[config.mk]
export PLATFORM = asap7
export DESIGN_NAME = morse_round_controller
export DESIGN_NICKNAME = d
export VERILOG_FILES = /design/src/rtl/morse_round_controller.sv
export SDC_FILE = /design/constraint.sdc
export NUM_CORES = 1
export LEC_CHECK = 0
export ABC_AREA = 1
export BUFFER_PORTS_ARGS = -buffer_cell BUFx4_ASAP7_75t_R
export CORE_MARGIN = 1
export CORE_UTILIZATION = 63
export CORNER = TC
export CTS_CLUSTER_SIZE = 28
export DETAILED_ROUTE_END_ITERATION = 8
export GPL_ROUTABILITY_DRIVEN = 0
export PLACE_DENSITY_LB_ADDON = 0.08
export SYNTH_ARGS = -nofsm -noshare
export SYNTH_HDL_FRONTEND = slang
export SYNTH_SLANG_ARGS = --single-unit
[constraint.sdc]
# times in ps, capacitances in fF
create_clock -name clk -period 905 [get_ports clk]
set_input_delay 181 -clock clk [delete_from_list [all_inputs] [get_ports clk]]
set_output_delay 181 -clock clk [all_outputs]
set_load 5 [all_outputs]
[src/rtl/morse_round_controller.sv]
// Game sequencer for the Morse number trainer: it picks a target digit, plays it on the lamp,
// waits for the player's answer or a timeout, and keeps the score and round count for the game.
module morse_round_controller #(
    parameter int DOT_UNITS     = 1,
    parameter int DASH_UNITS    = 3,
    parameter int GAP_UNITS     = 1,
    parameter int TIMEOUT_UNITS = 64,
    parameter int ROUNDS        = 8
) (
    input  logic       clk,
    input  logic       reset_n,
    input  logic       tick,
    input  logic       start,
    input  logic [3:0] morse_number,
    input  logic       answer_valid,
    input  logic [3:0] answer_digit,
    output logic [3:0] q,
    output logic       led,
    output logic       busy,
    output logic       await_answer,
    output logic       correct,
    output logic       wrong,
    output logic [3:0] score,
    output logic [3:0] round,
    output logic       game_over
);

    localparam int MAX_UNITS = (DASH_UNITS > TIMEOUT_UNITS) ? DASH_UNITS : TIMEOUT_UNITS;
    localparam int CW        = $clog2(MAX_UNITS + 1);

    typedef enum logic [2:0] {
        S_IDLE     = 3'd0,
        S_LOAD     = 3'd1,
        S_PLAY_ON  = 3'd2,
        S_PLAY_GAP = 3'd3,
        S_WAIT_ANS = 3'd4,
        S_RESULT   = 3'd5,
        S_OVER     = 3'd6
    } state_t;

    state_t        state_r, state_nx;
    logic [3:0]    q_r;
    logic [3:0]    target_r, target_nx;
    logic [2:0]    sym_r, sym_nx;
    logic [CW-1:0] cnt_r, cnt_nx;
    logic [3:0]    score_r, score_nx;
    logic [3:0]    round_r, round_nx;
    logic          hit_r, hit_nx;
    logic [CW-1:0] cnt_inc_s;
    logic [CW-1:0] on_len_s;

    // Digits 1-5 lead with dots, 6-9 lead with dashes; 0 and out-of-range codes are all dashes.
    function automatic logic is_dash(input logic [3:0] d, input logic [2:0] s);
        logic r;
        r = 1'b1;
        if ((d >= 4'd1) && (d <= 4'd5)) begin
            r = ({1'b0, s} >= d);
        end else if ((d >= 4'd6) && (d <= 4'd9)) begin
            r = ({1'b0, s} < (d - 4'd5));
        end else begin
            r = 1'b1;
        end
        return r;
    endfunction

    assign cnt_inc_s = cnt_r + CW'(1);
    assign on_len_s  = is_dash(target_r, sym_r) ? CW'(DASH_UNITS) : CW'(DOT_UNITS);

    // State and datapath registers.
    always_ff @(posedge clk or negedge reset_n) begin
        if (!reset_n) begin
            state_r  <= S_IDLE;
            q_r      <= 4'd0;
            target_r <= 4'd0;
            sym_r    <= 3'd0;
            cnt_r    <= '0;
            score_r  <= 4'd0;
            round_r  <= 4'd0;
            hit_r    <= 1'b0;
        end else begin
            state_r  <= state_nx;
            q_r      <= q_r + 4'd1;
            target_r <= target_nx;
            sym_r    <= sym_nx;
            cnt_r    <= cnt_nx;
            score_r  <= score_nx;
            round_r  <= round_nx;
            hit_r    <= hit_nx;
        end
    end

    // Next-state and datapath update logic.
    always_comb begin
        state_nx  = state_r;
        target_nx = target_r;
        sym_nx    = sym_r;
        cnt_nx    = cnt_r;
        score_nx  = score_r;
        round_nx  = round_r;
        hit_nx    = hit_r;
        case (state_r)
            S_IDLE, S_OVER: begin
                if (start) begin
                    score_nx = 4'd0;
                    round_nx = 4'd0;
                    state_nx = S_LOAD;
                end else begin
                    state_nx = state_r;
                end
            end
            S_LOAD: begin
                target_nx = morse_number;
                sym_nx    = 3'd0;
                cnt_nx    = '0;
                state_nx  = S_PLAY_ON;
            end
            S_PLAY_ON: begin
                if (!tick) begin
                    cnt_nx = cnt_r;
                end else if (cnt_inc_s == on_len_s) begin
                    cnt_nx   = '0;
                    state_nx = S_PLAY_GAP;
                end else begin
                    cnt_nx = cnt_inc_s;
                end
            end
            S_PLAY_GAP: begin
                if (!tick) begin
                    cnt_nx = cnt_r;
                end else if (cnt_inc_s != CW'(GAP_UNITS)) begin
                    cnt_nx = cnt_inc_s;
                end else if (sym_r == 3'd4) begin
                    cnt_nx   = '0;
                    state_nx = S_WAIT_ANS;
                end else begin
                    cnt_nx   = '0;
                    sym_nx   = sym_r + 3'd1;
                    state_nx = S_PLAY_ON;
                end
            end
            S_WAIT_ANS: begin
                // A real answer beats a timeout landing on the same tick.
                if (answer_valid) begin
                    hit_nx   = (answer_digit == target_r);
                    state_nx = S_RESULT;
                end else if (tick && (cnt_inc_s == CW'(TIMEOUT_UNITS))) begin
                    hit_nx   = 1'b0;
                    state_nx = S_RESULT;
                end else if (tick) begin
                    cnt_nx = cnt_inc_s;
                end else begin
                    cnt_nx = cnt_r;
                end
            end
            S_RESULT: begin
                if (hit_r && (score_r != 4'd15)) begin
                    score_nx = score_r + 4'd1;
                end else begin
                    score_nx = score_r;
                end
                round_nx = round_r + 4'd1;
                if ((round_r + 4'd1) == 4'(ROUNDS)) begin
                    state_nx = S_OVER;
                end else begin
                    state_nx = S_LOAD;
                end
            end
            default: begin
                state_nx = S_IDLE;
            end
        endcase
    end

    assign q            = q_r;
    assign led          = (state_r == S_PLAY_ON);
    assign busy         = (state_r != S_IDLE) && (state_r != S_OVER);
    assign await_answer = (state_r == S_WAIT_ANS);
    assign correct      = (state_r == S_RESULT) && hit_r;
    assign wrong        = (state_r == S_RESULT) && !hit_r;
    assign score        = score_r;
    assign round        = round_r;
    assign game_over    = (state_r == S_OVER);

endmodule
==> results of run 1 <==
[path summary, 6_finish.rpt]
| kind | endpoint | depth (start not counted) | slack [ps] |
|---|---|---|---|
| max | busy | 4 | 469 |
| max reg2reg | sym_r[0] | 9 | 575 |
| max in group asynchronous | q[2] | 1 | 741 |
| min | q[0] | 0 | 59 |
| min reg2reg | q[0] | 0 | 59 |
| min in group asynchronous | target_r[0] | 1 | 137 |
[metrics by stage]
| stage | util [%] | setup WS, ps | std cells | instance area (um2) |
|---|---|---|---|---|
| 3_3_place_gp | 75.9 | 529 | 358 | 38.2 |
| 3_5_place_dp | 75.9 | 524 | 358 | 38.2 |
| 4_1_cts | 77.5 | 469 | 366 | 39.1 |
| 6_report | 77.5 | 469 | 366 | 39.1 |
| 5_1_grt | 77.5 | 460 | 366 | 39.1 |
| 2_1_floorplan | - | 555 | 283 | 34.3 |
[power groups by stage]
stage | Sequential (mW) | Clock (mW) | Combinational [mW]
detailed placement | 0.0633 | 0 | 0.147
global placement | 0.0632 | 0 | 0.145
finish | 0.0625 | 0.0286 | 0.147
global route | 0.0633 | 0.0300 | 0.154
CTS | 0.0624 | 0.0286 | 0.147
floorplan | 0.0539 | 0 | 0.141
[synthesized netlist by cell type (2+ instances only)]
library cell / instances
NAND2x1: 18
OA21x2: 9
AOI21x1: 16
OR3x1: 8
NAND2x2: 4
AO21x1: 16
OAI21x1: 23
NOR2x1: 32
NAND3x1: 2
AND5x1: 2
OAI22x1: 2
INVx1: 34
NOR3x1: 4
AND3x1: 10
XOR2x2: 10
DFFASRHQNx1: 30
NOR2x2: 6
BUFx3: 5
AND2x2: 3
INVx2: 6
[critical path, cell delays in order, from the launching register on]
cell and delay (ps):
DFFASRHQNx1 82, INVx2 26, AO21x1 41, NAND2x2 22, BUFx4 32
[metal layers]
layer / GRT usage [%] / vias up / routed length, um
M7: 0 / - / 0
M6: 0 / 0 / 0
M5: 2.66 / 0 / 15
M4: 2.22 / 22 / 44
M3: 17.0 / 129 / 285
M2: 18.8 / 1274 / 211
M1: - / 907 / -
[state kept, by name (all words and copies together), names as in the netlist]
name and count:
cnt_r 7, q 4, round 4, score 4, target_r 4, state_r 3
sym_r 3, hit_r 1
[layout make-up]
type	instances	area share (%)
multi-input combinational	173	48.2
sequential	30	29.1
timing repair buffer	30	7.84
inverter	43	5.49
tap	52	3.88
tie	30	3.36
clock buffer	8	2.09
[cell families after synthesis]
group                  after synthesis  share of synthesized area, %
other                                1                         0.132
AND/OR/NAND/NOR                     93                          28.8
XOR/XNOR                            11                          5.34
AO/OA/AOI/OAI                       69                          22.9
flip-flops                          30                          34.4
buffers and inverters               50                          8.39
==> results.md, run 1 <==
* Status: complete, no violations
* Pwr/cell area at 6100 nW/um2
* Max-cap violations at 0
* Ys Warns at 1
* Footprint of the multi-input gates at 18.8 um2
* Worst hold start: q[0]
* Slew margin rel. at 64.3%
* Cell Rows at 26
* Core Region at 50.4 um2
* Reg area at 11.4 um2
* Synthesized area per cell at 0.130 um2
* Total power at 238 uW
* Detailed Route Iter0 Violations at 18
* Cell Area, Synth at 33.0 um2
* HPWL after DPL at 433 um
* VDD IR max at 1690 uV
* Clock slew at reported path FFs at 29 ps
* Reg power frac at 26.2%
* Layout Nets at 326
* Worst EP required at 724 ps
* CTS H-tree depth at 2
* Clk sink count at 30
* Most used DFF post-synth: DFFASRHQNx1
* Area contributors post-synth: DFFASRHQNx1, NOR2x1, OAI21x1
* # diodes at 0
* Leading area contributor after synthesis: DFFASRHQNx1
* Global-route wire length before repair at 935 um
* Share of cells above drive strength 1 at 26.4%
* Top cell type's share of synthesized area at 34.4%
* Vias in the first global route at 2,142
* Average wire per standard cell at 1.52 um
* CTS tree: built
* Clock share of power at 12.0%
* Hold slack at 58.9 ps
* #FFs+latches synth at 30
* Die W at 9.24 um
* Clock Tree Root: BUFx2
* Gr ovfl total at 0
* Arrival time at the worst endpoint at 255 ps
* Post-DRT Antenna Nets at 0
* # hold bufs at CTS at 0
* RSZ-0062 raised after global routing: false
* Filler instances at 271
* Most frequent cells in the layout: INVx1, NOR2x1, DFFASRHQNx1, TIEHIx1, BUFx4
* Critical path origin: state_r[2]
* Critical path endpoint category: output port
* Sw Share at 52.8%
* IO buf count at 30
* Minimum clock period at 436 ps
* Psw at 126 uW
* CP max FO at 6
* TNS Setup at 0 ps
* # resized after CTS at 0
* Worst skew pair latency at 51 ps
* CTS Buffer Depth at 2
* Class of the most critical hold timing path: reg2reg
* # setup viols final at 0
* Fin. Hold Viols at 0
* Measured slew at the worst slew-check pin at 114 ps
* Fin. max-slew vios at 0
* Final period utilization at 48.2%
* Register area share after synthesis at 34.4%
* Starting Density at 65.5%
* Cell count after synthesis at 254
* Global Route Usage Sum at 8.35%
* Crit start category: flop
* Worst r2r src: cnt_r[0]
* Most common cell after layout, fill and taps aside: INVx1
* Number of remaining DRC errors at 0
* Pre-antenna DRT Iters at 3
* Die H at 9.24 um
* Count of cell types in the netlist at 34
* Largest net degree at the start of global routing at 31
* Layout area overhead at 18.3%
* Total CTS buffers at 5
* Leak Pwr at 29.5 nW
* Async set or reset register ratio after synthesis at 100%
* Setup Skew at 4.75 ps
* CP Class: reg2out
* Detailed Route WL at 557 um
* Vias post-DR at 2,332
* I/O pins at 31
* Via-to-Cell Ratio at 6.37
* Setup Buffers After CTS at 0
* Die area at 85.4 um2
* Pint at 112 uW
* Comb pwr share at 61.8%
* Fmax at 2.29 GHz
(Power assumes the default switching activity.)
==> inputs of run 2 (changes only) <==
--- a/config.mk
+++ b/config.mk
@@ -5,10 +5,10 @@
 export SDC_FILE = /design/constraint.sdc
 export NUM_CORES = 1
 export LEC_CHECK = 0
-export ABC_AREA = 1
+export ABC_AREA = 0
 export BUFFER_PORTS_ARGS = -buffer_cell BUFx4_ASAP7_75t_R
 export CORE_MARGIN = 1
-export CORE_UTILIZATION = 63
+export CORE_UTILIZATION = 58
 export CORNER = TC
 export CTS_CLUSTER_SIZE = 28
 export DETAILED_ROUTE_END_ITERATION = 8
==> constraint.sdc (replaced) <==
# times in ps, capacitances in fF
create_clock -name clk -period 440 [get_ports clk]
set_input_delay 88 -clock clk [delete_from_list [all_inputs] [get_ports clk]]
set_output_delay 88 -clock clk [all_outputs]
set_load 5 [all_outputs]
==> run 2 against run 1 <==
  * Combinational power up 66%
  * Register-to-register slack worse by 460 ps
  * Critical path depth unchanged
  * First-iteration DRC count up 67%
  * Die area down 4.9%
  * Clock-buffer cell count down 2
  * Final cell count down 9.8%
  * Sequential share of layout area up 3.7 points
==> results.md, run 2 <==
* Status: complete, no violations
* Setup Buffers After CTS at 0 (unchanged)
* Most frequent cell after synthesis: DFFASRHQNx1
* Routed M3 length at 281 um (-1.4%)
* Footprint of the multi-input gates at 15.3 um2 (-19%)
* Share of cells above drive strength 1 at 28.9% (+2.5 points)
* M2 WL at 177 um (-16%)
* HPWL after DPL at 408 um (-5.8%)
* Clock slew at reported path FFs at 31 ps (+2 ps)
* Measured slew at the worst slew-check pin at 76.9 ps (-37.3 ps)
* Adder-Cell Fraction of Synth Area at 0% (unchanged)
* Final period utilization at 84.0%
* TNS Setup at 0 ps (unchanged)
* Simple-gate share of the synthesized area at 25.5% (-3.4 points)
* Via-to-Cell Ratio at 6.73 (+5.6%)
* XOR/XNOR Fraction of Synth Area at 5.68% (+0.34 points)
* Ys Warns at 1 (unchanged)
* IO buf count at 30 (unchanged)
* Most used DFF post-synth: DFFASRHQNx1
* Die H at 9.01 um (-2.5%)
* CTS H-tree depth at 2 (unchanged)
* Max-cap violations at 0 (unchanged)
* Placed inst area at 34.0 um2 (-11%)
* Largest net degree at the start of global routing at 31 (unchanged)
* Biggest register: cnt_r
* Clock Tree Root: BUFx2
* Filler instances at 276 (+1.8%)
* Async set or reset register ratio after synthesis at 100% (unchanged)
* Layout area overhead at 21.7%
* Worst skew pair latency at 51 ps (about the same)
* Minimum clock period at 370 ps
* VDD IR max at 2280 uV (+35%)
* Cell Area, Synth at 28.5 um2 (-14%)
* Most frequent cells in the layout: DFFASRHQNx1, TIEHIx1, BUFx4, AO21x1, INVx1
* Global-route wire length before repair at 902 um (-3.5%)
* Clk sink count at 30 (unchanged)
* Fin. max-slew vios at 0 (unchanged)
* Cell count after synthesis at 216 (-15%)
* Detailed Route WL at 539 um (-3.2%)
* CTS tree: built
* # diodes at 0 (unchanged)
* Count of cell types in the netlist at 34 (unchanged)
* Setup Skew at 5.44 ps (+0.687 ps)
* Total power at 415 uW (+74%)
* Cell Rows at 25 (-3.8%)
* Vias in the first global route at 2,093 (-2.3%)
* Arrival time at the worst endpoint at 282 ps (+26 ps)
* Layout Nets at 292 (-10%)
* Area contributors post-synth: DFFASRHQNx1, AO21x1, OR3x1
* Gr ovfl total at 0 (unchanged)
* Largest family of logic cells by synthesized area: simple AND/OR/NAND/NOR gates
* CP max FO at 9 (+3)
* Fin. Hold Viols at 0 (unchanged)
* Die area at 81.2 um2 (-4.9%)
* Design area at 34.7 um2 (-11%)
* Total CTS buffers at 5 (unchanged)
* # setup viols final at 0 (unchanged)
* Average wire per standard cell at 1.63 um (+7.3%)
* Leading area contributor after synthesis: DFFASRHQNx1
* Max FFs per register at 7 (unchanged)
* Fmax at 2.71 GHz
* #FFs+latches synth at 30 (unchanged)
* Top cell type's share of synthesized area at 39.9% (+5.5 points)
* RSZ-0062 raised after global routing: false
* Slew margin rel. at 76.0% (+12 points)
* Register area share after synthesis at 39.9% (+5.5 points)
* Post-synth top cells: DFFASRHQNx1, AO21x1, INVx1
* Synthesized area per cell at 0.132 um2 (+1.5%)
* # resized after CTS at 0 (unchanged)
* Critical path endpoint category: output port
* Detailed Route Iter0 Violations at 30 (+12)
* CTS Buffer Depth at 2 (unchanged)
* Starting Density at 60.6% (-4.9 points)
* Pwr/cell area at 11,900 nW/um2 (+96%)
* Reg area at 11.4 um2 (unchanged)
* Worst EP required at 352 ps (-372 ps)
* Leak Pwr at 26.6 nW (-9.9%)
* Vias post-DR at 2,221 (-4.8%)
* Number of remaining DRC errors at 0 (unchanged)
* Global Route Usage Sum at 8.89% (+0.54 points)
* CP Class: reg2out
* Class of the most critical hold timing path: in2async
* # hold bufs at CTS at 0 (unchanged)
* Crit start category: flop
* Post-DRT Antenna Nets at 0 (unchanged)
* Die W at 9.01 um (-2.5%)
* Core Region at 47.0 um2 (-6.7%)
* I/O pins at 31 (unchanged)
* Complex-gate fraction of the synthesized area at 22.4% (-0.52 points)
* Pre-antenna DRT Iters at 4 (+1)
* R2r worst-path depth at 7 (-2)
* DR WL M4 at 59 um (+34%)
## run 2: cell types whose count changed in the layout (fill, tap and decap cells not counted), moves of 7 or more
cell     delta
INVx1       -7
OR3x1       +9
OAI21x1    -12
AOI21x1    -15
NOR2x1     -27
AO21x1     +12
## run 2: area by class of cell
cell class | instances | share of cell area, %
tie | 30 | 3.78
sequential | 30 | 32.8
clock inverter | 2 | 0.420
tap | 50 | 4.20
timing repair buffer | 32 | 9.33
clock buffer | 6 | 1.55
inverter | 30 | 3.99
multi-input combinational | 150 | 43.9
## run 2: critical path, stage by stage, from the launching register on
cell and delay (ps):
DFFASRHQNx1 93, INVx3 29, AND3x1 44, AND2x2 32, BUFx4 31
## run 2: path summary, 6_finish.rpt
check	startpoint	to	slack (ps)
worst max-delay path	state_r[2]	correct	70
worst min-delay path	reset_n	cnt_r[2]	45
worst max register to register	cnt_r[1]	cnt_r[5]	110
worst min register to register	q[0]	q[0]	55
max in group asynchronous	reset_n	round[1]	371
min in group clk	q[0]	q[0]	55
## run 2: through the flow
step	hold slack (ps)	utilization (%)	std cells	worst slack (ps)
detailed placement	55.1	72.3	322	118
CTS	44.4	73.8	330	70.0
finish	44.8	73.8	330	70.4
floorplan	52.9	-	245	134
global route	42.1	73.8	330	56.9
global placement	55.7	72.3	322	123
## run 2: routing by layer
| metal | track usage, % | part of all wire (%) |
|---|---|---|
| M2 | 19.1 | 33 |
| M3 | 18.5 | 52 |
| M4 | 2.92 | 11 |
| M5 | 2.84 | 3.7 |
| M6 | 0 | 0 |
| M7 | 0 | 0 |
## run 2: power by group
part           leakage, nW  internal, mW  switching (mW)
Sequential            4.63        0.0891          0.0307
Combinational         21.2         0.121           0.123
Clock                0.733        0.0210          0.0295
## run 2: cells by family (layout without fill, tap and decap cells)
| logic type | count (synthesis) | count (layout) |
|---|---|---|
| AOI/OAI and AO/OA | 61 | 61 |
| xor gates and xnor gates | 10 | 10 |
| buffers and inverters | 35 | 70 |
| DFF | 30 | 30 |
| other | 1 | 30 |
| and+or+nand+nor | 79 | 79 |
==> inputs of run 3 (changes only) <==
==> constraint.sdc (replaced) <==
# times in ps, capacitances in fF
create_clock -name clk -period 370 [get_ports clk]
set_input_delay 74 -clock clk [delete_from_list [all_inputs] [get_ports clk]]
set_output_delay 74 -clock clk [all_outputs]
set_load 5 [all_outputs]
==> run 3 against run 2 <==
  * Flip-flop and latch count is the same
  * Core utilization up 0.50 points
  * Worst setup slack lost 56 ps
  * Non-clock buffer count rose by 1
  * Register-to-register slack got worse by 65 ps
  * Combinational power rose by 21%
  * Clock power increased by 40%
  * Total power up 22%
  * Critical path type unchanged
  * Highest routed layer unchanged
==> results.md, run 3 (synthesized netlist as in run 2, its figures left out) <==
* Critical path origin: state_r[2]
* TNS Setup at 0 ps (unchanged)
* # resized after CTS at 0 (unchanged)
* Arrival time at the worst endpoint at 282 ps (about the same)
* Top delay family on crit path: flip-flops
* Via-to-Cell Ratio at 6.54 (-2.8%)
* Worst setup margin at 14.1 ps (-56.3 ps)
* Psw at 219 uW (+19%)
* R2r worst-path depth at 6 (-1)
* Post-DRT Antenna Nets at 0 (unchanged)
* Crit start category: flop
* R2R Setup Slk at 46 ps (-65 ps)
* Minimum clock period at 356 ps
* Hold slack at 28.7 ps (-16.1 ps)
* Critical Path End: correct
* Worst skew pair latency at 52 ps (about the same)
* R2R Path End: cnt_r[3]
* CP cell instances: INVx3, AND3x1, AND2x2, BUFx4
* Worst EP required at 296 ps (-56 ps)
* Total power at 506 uW (+22%)
* HPWL after DPL at 408 um (+0.15%)
* Fin. max-slew vios at 0 (unchanged)
* DR WL M4 at 54 um (-8.5%)
* Die area at 81.2 um2 (unchanged)
* Global-route wire length before repair at 879 um (-2.5%)
* Slowest cell on crit path: DFFASRHQNx1
* Comb pwr share at 58.4% (-0.5 points)
* CP max FO at 9 (unchanged)
* Filler instances at 261 (-5.4%)
* Max FFs per register at 7 (unchanged)
* VDD IR max at 3150 uV (+38%)
* Clock slew at reported path FFs at 31 ps (about the same)
* Slowest Stage Delay on Critical Path at 92 ps (about the same)
* Average wire per standard cell at 1.61 um (-1.6%)
* Layout Nets at 293 (+0.34%)
* # hold bufs at CTS at 0 (unchanged)
* Core Region at 47.0 um2 (unchanged)
* # diodes at 0 (unchanged)
* Starting Density at 60.6% (unchanged)
* Detailed Route Iter0 Violations at 44 (+47%)
* Footprint of the multi-input gates at 15.3 um2 (unchanged)
* Total CTS buffers at 5 (unchanged)
* Final period utilization at 96.2%
* Pint at 287 uW (+24%)
* Leak Pwr at 27.0 nW (+1.4%)
* Worst r2r src: state_r[2]
* I/O pins at 31 (unchanged)
* CTS Buffer Depth at 2 (unchanged)
* CTS H-tree depth at 2 (unchanged)
* Clock Tree Root: BUFx2
* Cell Rows at 25 (unchanged)
* Setup Buffers After CTS at 0 (unchanged)
* # setup viols final at 0 (unchanged)
* Clk sink count at 30 (unchanged)
* Slew margin rel. at 76.9% (+0.99 points)
* Pre-antenna DRT Iters at 4 (unchanged)
* Detailed Route WL at 532 um (-1.3%)
* Status: complete, no violations
* Die H at 9.01 um (unchanged)
* Vias post-DR at 2,166 (-2.5%)
* Fmax at 2.81 GHz
* Setup Skew at 4.58 ps (-0.856 ps)
* Class of the most critical hold timing path: in2async
* RSZ-0062 raised after global routing: false
* CTS tree: built
* Measured slew at the worst slew-check pin at 73.8 ps (-3.18 ps)
* Reg area at 11.4 um2 (unchanged)
* Number of remaining DRC errors at 0 (unchanged)
* Largest net degree at the start of global routing at 31 (unchanged)
* M2 WL at 181 um (+2.3%)
* Gr ovfl total at 0 (unchanged)
* Fin. Hold Viols at 0 (unchanged)
* Biggest register: cnt_r
* Routed M3 length at 274 um (-2.5%)
* Layout Utilization at 74.3% (+0.50 points)
* Vias in the first global route at 2,043 (-2.4%)
* Dpl ws at 54.1 ps (-63.5 ps)
* CP Buf/Inv Count at 2 (unchanged)
* Crit. path cell count at 4 (unchanged)
* Reg power frac at 27.6% (-1.3 points)
* Sw Share at 43.2% (-1.0 points)
* Critical path endpoint category: output port
* Share of cells above drive strength 1 at 29.2% (+0.25 points)
* Global Route Usage Sum at 8.60% (-0.29 points)
* Clock share of power at 14.0% (+1.8 points)
* Die W at 9.01 um (unchanged)
* Layout area overhead at 22.6%
* CP Class: reg2out
* Max-cap violations at 0 (unchanged)
* IO buf count at 30 (unchanged)
* Most frequent cells in the layout: DFFASRHQNx1, TIEHIx1, BUFx4, AO21x1, INVx1
* Pwr/cell area at 14,500 nW/um2 (+21%)
## run 3: cell types whose count changed in the layout (fill, tap and decap cells not counted), sizes merged
| cell | delta |
|---|---|
| INV | -1 |
| BUF | +2 |
## run 3: how the worst min path moves through the flow
stage | from | endpoint
after global placement | q[0] | q[0]
final | reset_n | cnt_r[2]
after detailed placement | q[0] | q[0]
after floorplan | reset_n | cnt_r[0]
after global routing | reset_n | cnt_r[2]
after CTS | reset_n | cnt_r[2]
## run 3: final cells by class
type,instances,share of cell area (%)
Tap cell,50,4.17
Multi-Input combinational cell,150,43.7
Sequential cell,30,32.6
Clock inverter,1,0.250
Timing Repair Buffer,33,9.52
Tie cell,30,3.76
Inverter,30,3.96
Clock buffer,7,2.13
## run 3: layer usage
metal	vias up	GRT usage, %	share of wire (%)
M1	850	-	-
M2	1167	18.5	34
M3	127	17.6	52
M4	22	2.86	10
M5	0	3.05	4.1
M6	0	0	0
M7	-	0	0
## run 3: power by group through the flow
| stage | sequential, mW | combinational [mW] | clock [mW] |
|---|---|---|---|
| 2_1_floorplan | 0.136 | 0.256 | 0 |
| 3_3_place_gp | 0.141 | 0.292 | 0 |
| 3_5_place_dp | 0.141 | 0.294 | 0 |
| 4_1_cts | 0.139 | 0.294 | 0.0707 |
| 5_1_grt | 0.142 | 0.308 | 0.0731 |
| 6_report | 0.140 | 0.295 | 0.0706 |
## run 3: stage by stage
| stage | instance area (um2) | instances |
|---|---|---|
| 3_3_place_gp | 34.1 | 323 |
| 4_1_cts | 34.9 | 331 |
| 2_1_floorplan | 29.8 | 245 |
| 3_5_place_dp | 34.1 | 323 |
| 5_1_grt | 34.9 | 331 |
| 6_report | 34.9 | 331 |
